==> src/rtl/player_mover_pkg.sv <==
// rtl/player_mover_pkg.sv - shared game constants and movement FSM encoding
package player_mover_pkg;

   localparam int COORD_W       = 10;
   localparam int LEVEL_W       = 2;
   localparam int GAME_SCREEN_W = 640;
   localparam int GAME_SCREEN_H = 480;
   localparam int GAME_P_SIZE   = 32;

   typedef enum logic [1:0] {
      ST_IDLE   = 2'd0,
      ST_WAIT_X = 2'd1,
      ST_WAIT_Y = 2'd2,
      ST_DONE   = 2'd3
   } state_t;

endpackage

==> src/rtl/player_mover_axis_step.sv <==
// rtl/player_mover_axis_step.sv - one-axis candidate position with clamping to [0, limit]
module player_mover_axis_step
   import player_mover_pkg::*;
#(
   parameter int STEP = 2
) (
   input  logic [COORD_W-1:0] pos,
   input  logic               inc,
   input  logic               dec,
   input  logic [COORD_W-1:0] limit,
   output logic [COORD_W-1:0] cand
);

   localparam logic signed [COORD_W:0] STEP_S = (COORD_W+1)'(STEP);

   logic signed [COORD_W:0] delta;
   logic signed [COORD_W:0] sum;

   // One extra bit is enough: |STEP| <= 15 keeps the sum well inside the signed range.
   always_comb begin
      delta = '0;
      if (inc && !dec)
         delta = STEP_S;
      else if (dec && !inc)
         delta = -STEP_S;
      sum = $signed({1'b0, pos}) + delta;
      if (sum[COORD_W])
         cand = '0;
      else if (sum > $signed({1'b0, limit}))
         cand = limit;
      else
         cand = sum[COORD_W-1:0];
   end

endmodule

==> src/rtl/player_mover.sv <==
// rtl/player_mover.sv - per-frame player movement with per-axis wall probing
module player_mover
   import player_mover_pkg::*;
#(
   parameter int STEP     = 2,
   parameter int START_X  = 64,
   parameter int START_Y  = 64,
   parameter int SCREEN_W = GAME_SCREEN_W,
   parameter int SCREEN_H = GAME_SCREEN_H,
   parameter int P_SIZE   = GAME_P_SIZE,
   parameter int WALL_LAT = 1
) (
   input  logic               clk,
   input  logic               reset,
   input  logic               frame_tick,
   input  logic               btn_up,
   input  logic               btn_down,
   input  logic               btn_left,
   input  logic               btn_right,
   input  logic               level_load,
   input  logic [LEVEL_W-1:0] level_id,
   input  logic               is_wall,
   output logic [COORD_W-1:0] probe_x,
   output logic [COORD_W-1:0] probe_y,
   output logic [COORD_W-1:0] player_x,
   output logic [COORD_W-1:0] player_y,
   output logic               busy,
   output logic               move_done,
   output logic [1:0]         blocked
);

   localparam logic [COORD_W-1:0] X_MAX    = COORD_W'(SCREEN_W - P_SIZE);
   localparam logic [COORD_W-1:0] Y_MAX    = COORD_W'(SCREEN_H - P_SIZE);
   localparam logic [COORD_W-1:0] X_START  = COORD_W'(START_X);
   localparam logic [COORD_W-1:0] Y_START  = COORD_W'(START_Y);
   localparam logic [1:0]         LAT_LAST = 2'(WALL_LAT - 1);

   state_t             state, state_nxt;
   logic [1:0]         lat_cnt;
   logic               lat_last;
   logic               hold_u, hold_d, hold_l, hold_r;
   logic               step_u, step_d, step_l, step_r;
   logic               dx_live, dy_live, dy_held;
   logic               x_blk;
   logic [COORD_W-1:0] cand_x, cand_y;
   logic               unused_level;

   // level_id is consumed by the neighbouring wall checker only.
   assign unused_level = ^level_id;

   assign lat_last = (lat_cnt == LAT_LAST);
   assign dx_live  = btn_right ^ btn_left;
   assign dy_live  = btn_down ^ btn_up;
   assign dy_held  = hold_down_xor();

   function automatic logic hold_down_xor();
      return hold_d ^ hold_u;
   endfunction

   // Live buttons feed the candidates only on the latch cycle; afterwards the held copy.
   always_comb begin
      step_u = hold_u;
      step_d = hold_d;
      step_l = hold_l;
      step_r = hold_r;
      if (state == ST_IDLE) begin
         step_u = btn_up;
         step_d = btn_down;
         step_l = btn_left;
         step_r = btn_right;
      end
   end

   player_mover_axis_step #(.STEP(STEP)) u_step_x (
      .pos   (player_x),
      .inc   (step_r),
      .dec   (step_l),
      .limit (X_MAX),
      .cand  (cand_x)
   );

   player_mover_axis_step #(.STEP(STEP)) u_step_y (
      .pos   (player_y),
      .inc   (step_d),
      .dec   (step_u),
      .limit (Y_MAX),
      .cand  (cand_y)
   );

   always_ff @(posedge clk) begin
      if (reset || level_load)
         state <= ST_IDLE;
      else
         state <= state_nxt;
   end

   always_comb begin
      state_nxt = state;
      case (state)
         ST_IDLE: begin
            if (frame_tick) begin
               if (dx_live)
                  state_nxt = ST_WAIT_X;
               else if (dy_live)
                  state_nxt = ST_WAIT_Y;
               else
                  state_nxt = ST_DONE;
            end
         end
         ST_WAIT_X: begin
            if (lat_last)
               state_nxt = dy_held ? ST_WAIT_Y : ST_DONE;
         end
         ST_WAIT_Y: begin
            if (lat_last)
               state_nxt = ST_DONE;
         end
         default: state_nxt = ST_IDLE;
      endcase
   end

   always_comb begin
      busy = (state != ST_IDLE);
   end

   always_ff @(posedge clk) begin
      if (reset || level_load) begin
         player_x  <= X_START;
         player_y  <= Y_START;
         probe_x   <= X_START;
         probe_y   <= Y_START;
         move_done <= 1'b0;
         blocked   <= 2'b00;
         lat_cnt   <= 2'd0;
         x_blk     <= 1'b0;
         {hold_u, hold_d, hold_l, hold_r} <= 4'b0000;
      end else begin
         move_done <= 1'b0;
         blocked   <= 2'b00;
         case (state)
            ST_IDLE: begin
               lat_cnt <= 2'd0;
               x_blk   <= 1'b0;
               probe_x <= player_x;
               probe_y <= player_y;
               if (frame_tick) begin
                  {hold_u, hold_d, hold_l, hold_r} <= {btn_up, btn_down, btn_left, btn_right};
                  if (dx_live)
                     probe_x <= cand_x;
                  else if (dy_live)
                     probe_y <= cand_y;
                  else
                     move_done <= 1'b1;
               end
            end
            ST_WAIT_X: begin
               if (lat_last) begin
                  lat_cnt <= 2'd0;
                  if (is_wall) begin
                     x_blk   <= 1'b1;
                     probe_x <= player_x;
                  end else begin
                     player_x <= probe_x;
                  end
                  if (dy_held) begin
                     probe_y <= cand_y;
                  end else begin
                     move_done <= 1'b1;
                     blocked   <= {1'b0, is_wall};
                  end
               end else begin
                  lat_cnt <= lat_cnt + 2'd1;
               end
            end
            ST_WAIT_Y: begin
               if (lat_last) begin
                  lat_cnt <= 2'd0;
                  if (is_wall)
                     probe_y <= player_y;
                  else
                     player_y <= probe_y;
                  move_done <= 1'b1;
                  blocked   <= {is_wall, x_blk};
               end else begin
                  lat_cnt <= lat_cnt + 2'd1;
               end
            end
            default: ;
         endcase
      end
   end

endmodule

==> config.mk <==
export PLATFORM = ihp-sg13g2
export DESIGN_NAME = player_mover
export DESIGN_NICKNAME = d
export VERILOG_FILES = /design/src/rtl/player_mover_pkg.sv /design/src/rtl/player_mover_axis_step.sv /design/src/rtl/player_mover.sv
export SDC_FILE = /design/constraint.sdc
export NUM_CORES = 1
export LEC_CHECK = 0
export BUFFER_PORTS_ARGS = -buffer_cell sg13g2_buf_4
export CORE_MARGIN = 20
export CORE_UTILIZATION = 25
export DETAILED_ROUTE_END_ITERATION = 6
export SLEW_MARGIN = 20
export SYNTH_ARGS = -nofsm -noshare
export SYNTH_HDL_FRONTEND = slang
export SYNTH_SLANG_ARGS = --single-unit
==> constraint.sdc <==
create_clock -name clk -period 3.75 [get_ports clk]
set_input_delay 0.75 -clock clk [delete_from_list [all_inputs] [get_ports clk]]
set_output_delay 0.75 -clock clk [all_outputs]
set_load 0.005 [all_outputs]
==> impl_summary.md <==
Pwr
The internal power is 0.9859 mW. The switching power summed over all nets is 0.2331 mW. Sequential cells account for 62.5% of the total power.

Net switching is 19.10% of the power. The power density relative to cell area is 153.2 nW/um^2. The share of total power in combinational logic is 10.7%. The clock network is responsible for 26.8% of the overall power.

The peak supply drop is 0.003250 V. The design draws 1.220 mW. The cell leakage power is 1149 nW.

Die
55 I/O pins were placed. The placeable core area is 25990 sq um. The floorplan step defined a die boundary enclosing 41730 sq um.

The floorplan step set the die height to 204.3 microns. The total number of placement rows is 42. The initial utilization of the core area, before any placement, comes to 25.97%. The flow inserted 0 tap cells. The floorplan step set the die width to 204.3 microns.

GRT
Metal2 is the most crowded layer. The Metal4 layer usage reported by global route is 0%. The via count of the first global-routing pass came to 3757. The overflow left after global routing is 0. The initial antenna violation count is 0. Global routing used 11.92% of the available Metal2 tracks.

The global-route usage over all layers is 5.061%. The Metal3 global-route usage is 8.667%. The first-pass GRT wire length is 24580 microns. Entering global routing, the biggest net connects 9 pins.

Synthesis
Synthesis handed over a netlist of 501 instances. The part of the Yosys area used for sequential elements is 37.75%. After synthesis, the largest family of logic cells by area is simple AND/OR/NAND/NOR gates.

The average instance in the mapped netlist occupies 13.47 sq um. The multiplexer share of the synthesized area is 3.496%. Of the total synthesized cell area, the portion taken by AND, OR, NAND and NOR gates is 28.37%. The fraction of the mapped netlist area in compound gates is 21.37%. The parity-gate share of the synthesized area counting xor and xnor cells is 1.721%.

In this run, synthesis produced a sequential element count of 52. Summing every instance area after synthesis gives 6748 sq um. In this run, distinct cell masters in the synthesized netlist total 33.

The number of warning messages in the yosys log is 1.

Worst setup path
The largest single stage delay on the critical path is 0.31 ns. The worst setup path is launched from a primary input. The data required time at the worst endpoint is 3.81 ns. Data arrives at the worst endpoint at 2.46 ns. The slowest stage of the critical path belongs to the cell sg13g2_o21ai_1. The maximum fanout encountered on the critical timing path is 7.

The endpoint type of the worst setup path is a flop. Walking the worst path, the cells encountered are buf_4 -> xor2_1 -> nand3_1 -> nand4_1 -> o21ai_1 -> a221oi_1 -> o21ai_1 -> a21o_1 -> a221oi_1 -> nor3_1. The kind of critical path is in2reg.

Timing
The final cycle utilization of the critical path is 63.99%. The total negative slack for setup checks is 0 ns. Setup repair after global routing left no endpoint under its margin. The final-report setup violation count is 0. The setup clock skew after layout is 0.004987 ns. For this run, the top clock speed supported by timing is 0.4167 GHz. The max-fanout violation count was 0.

At the pin with the least slew margin, the transition time is 0.4050 ns. The clock period minus final worst setup slack is 2.400 ns. The count of endpoints failing hold in the final timing report is 0.

The final worst hold slack is 0.2954 ns. The number of pins with negative max-slew slack in the final report is 0. The normalized max-slew margin is 83.85%.

Drt
The detail route stage leaves a number of antenna-violating nets equal to 0. After detailed routing, the number of vias per cell comes to 5.967. The number of design rule violations left after detail routing is 0.

The first detailed-routing pass ran for 4 iterations. The routed layout has 3634 vias. After detailed routing, the average wire length per cell comes to 25.44 microns. The initial DRC count is 156. Summed over all layers, the routed wires come to 15500 microns.

Clocking
Buffers inserted during clock tree synthesis total 9. The buffers inserted during post-CTS setup optimization is 0. The maximum count of clock buffers along a single path is 2. Gates resized during post-CTS repair numbered 0. The total number of clock tree sinks is 52. The cell sitting at the root of the clock tree is a sg13g2_buf_8. The number of buffers added to fix hold violations after cts is 0.

The clock-pin slew of the registers on the worst-case setup and hold paths is 0.03 ns. For the worst-skew pair, the clock arrives at the later sink with an insertion delay of 0.18 ns. The H-tree depth is 3. The CTS tree is built.

Hold path
The min-delay analysis places its worst path in the category reg2reg.

Placed design
The placement-stage cell area is 7731 sq um. At the end of routability-driven placement, the weighted congestion stood at 0.4996. The final HPWL from detailed placement is 12090 microns. Counting tap cells, the placed design contains a total of 596 instances. The number of input and output port buffers inserted is 52.

Outcome
The flow ran to the end, and the final reports show no timing, DRC or antenna violations.

Cells and area
The finished layout holds 609 standard cells, fillers aside. The area added between synthesis and finish is 18.04%. The net total in the final layout is 618. The fraction of final layout cells sized beyond drive strength 1 is 10.67%. The count of inserted antenna diode cells is 0. Counting the fill cells in the layout gives 1815. The area of all placed cells without fillers is 7965 sq um.

Flow run
Max-cap violations in this run came to 0.
[critical path: cells and delay by family]
kind | cells | cell delay [ns]
AOI/OAI and AO/OA | 5 | 0.99
xor gates and xnor gates | 1 | 0.25
buffers and inverters | 1 | 0.08
and+or+nand+nor | 3 | 0.39
[synthesized netlist by cell type, drive strengths merged]
library cell | n | area share (%)
nand3 | 23 | 3.1
nand2b | 12 | 1.6
nor3 | 15 | 2.0
nand2 | 69 | 7.4
mux2 | 13 | 3.5
dfrbpq | 52 | 38
and4 | 3 | 0.65
nor2b | 11 | 1.5
or3 | 4 | 0.75
nand3b | 2 | 0.38
and2 | 19 | 2.6
or4 | 2 | 0.43
nor4 | 3 | 0.65
a21oi | 64 | 8.7
nand4 | 9 | 1.5
tiehi | 1 | 0.11
o21ai | 49 | 6.6
inv | 14 | 1.3
a21o | 9 | 1.7
buf | 43 | 5.9
xor2 | 3 | 0.65
nor2 | 48 | 5.2
a221oi | 13 | 2.8
xnor2 | 5 | 1.1
or2 | 5 | 0.67
a22oi | 10 | 1.6
[state kept, by name (all words and copies together) (netlist names)]
register,cells
player_x,10
player_y,10
probe_x,10
probe_y,10
blocked,2
lat_cnt,2
state,2
hold_d,1
hold_l,1
hold_r,1
hold_u,1
move_done,1
x_blk,1
[routing by layer]
layer / share of wire, % / wire (microns)
Metal2: 50 / 7812
Metal3: 48 / 7370
Metal4: 2.0 / 312
Metal5: 0 / 0
[power by group through the flow]
| stage | clock [mW] | combinational (mW) | sequential [mW] |
|---|---|---|---|
| CTS | 0.337 | 0.131 | 0.762 |
| global route | 0.355 | 0.147 | 0.763 |
| detailed placement | 0 | 0.130 | 0.770 |
| global placement | 0 | 0.128 | 0.770 |
| floorplan | 0 | 0.0944 | 0.767 |
| finish | 0.327 | 0.131 | 0.762 |
[cells in the final DEF, fill, tap and decap left out, types with 2 or more instances in the layout]
cell	n
sg13g2_nand2b_1	12
sg13g2_tiehi	52
sg13g2_and4_1	3
sg13g2_buf_1	35
sg13g2_a21o_1	9
sg13g2_mux2_1	13
sg13g2_or2_1	5
sg13g2_buf_8	9
sg13g2_o21ai_1	49
sg13g2_xnor2_1	5
sg13g2_nor2_1	47
sg13g2_buf_4	52
sg13g2_nand4_1	9
sg13g2_inv_1	17
sg13g2_nor4_1	2
sg13g2_nand3_1	23
sg13g2_nand3b_1	2
sg13g2_or3_1	4
sg13g2_xor2_1	3
sg13g2_or4_1	2
sg13g2_a22oi_1	10
sg13g2_dfrbpq_1	52
sg13g2_nor3_1	15
sg13g2_a21oi_1	63
sg13g2_nand2_1	69
sg13g2_nor2b_1	11
sg13g2_and2_1	19
sg13g2_a221oi_1	13
[per-stage QoR]
step / worst slack (ns) / util [%]
after floorplan: 1.689 / -
after global placement: 1.207 / 29.75
after detailed placement: 1.197 / 29.75
after CTS: 1.372 / 30.65
after global routing: 1.199 / 30.65
final: 1.350 / 30.65
[final timing paths]
path         startpoint          to  slack (ns)  cells past startpoint
max           btn_right  probe_x[2]        1.35                     10
min               x_blk       x_blk        0.30                      2
max reg2reg    state[0]  probe_x[2]        1.40                     11
min reg2reg       x_blk       x_blk        0.30                      2
[cell families after synthesis]
group                  after synthesis
AO/OA/AOI/OAI                      145
XOR/XNOR                             8
buffers and inverters               57
flip-flops                          52
multiplexers                        13
other                                1
AND/OR/NAND/NOR                    225
[area by class of cell]
| type | instances | area, sq um | share of cell area [%] |
|---|---|---|---|
| multi-input combinational | 391 | 3709 | 46.56 |
| sequential | 52 | 2547 | 31.98 |
| timing repair buffer | 87 | 1009 | 12.67 |
| tie | 52 | 377.4 | 4.738 |
| clock buffer | 9 | 212.3 | 2.665 |
| inverter | 14 | 88.91 | 1.116 |
| clock inverter | 4 | 21.77 | 0.2733 |
(Power assumes the default switching activity.)
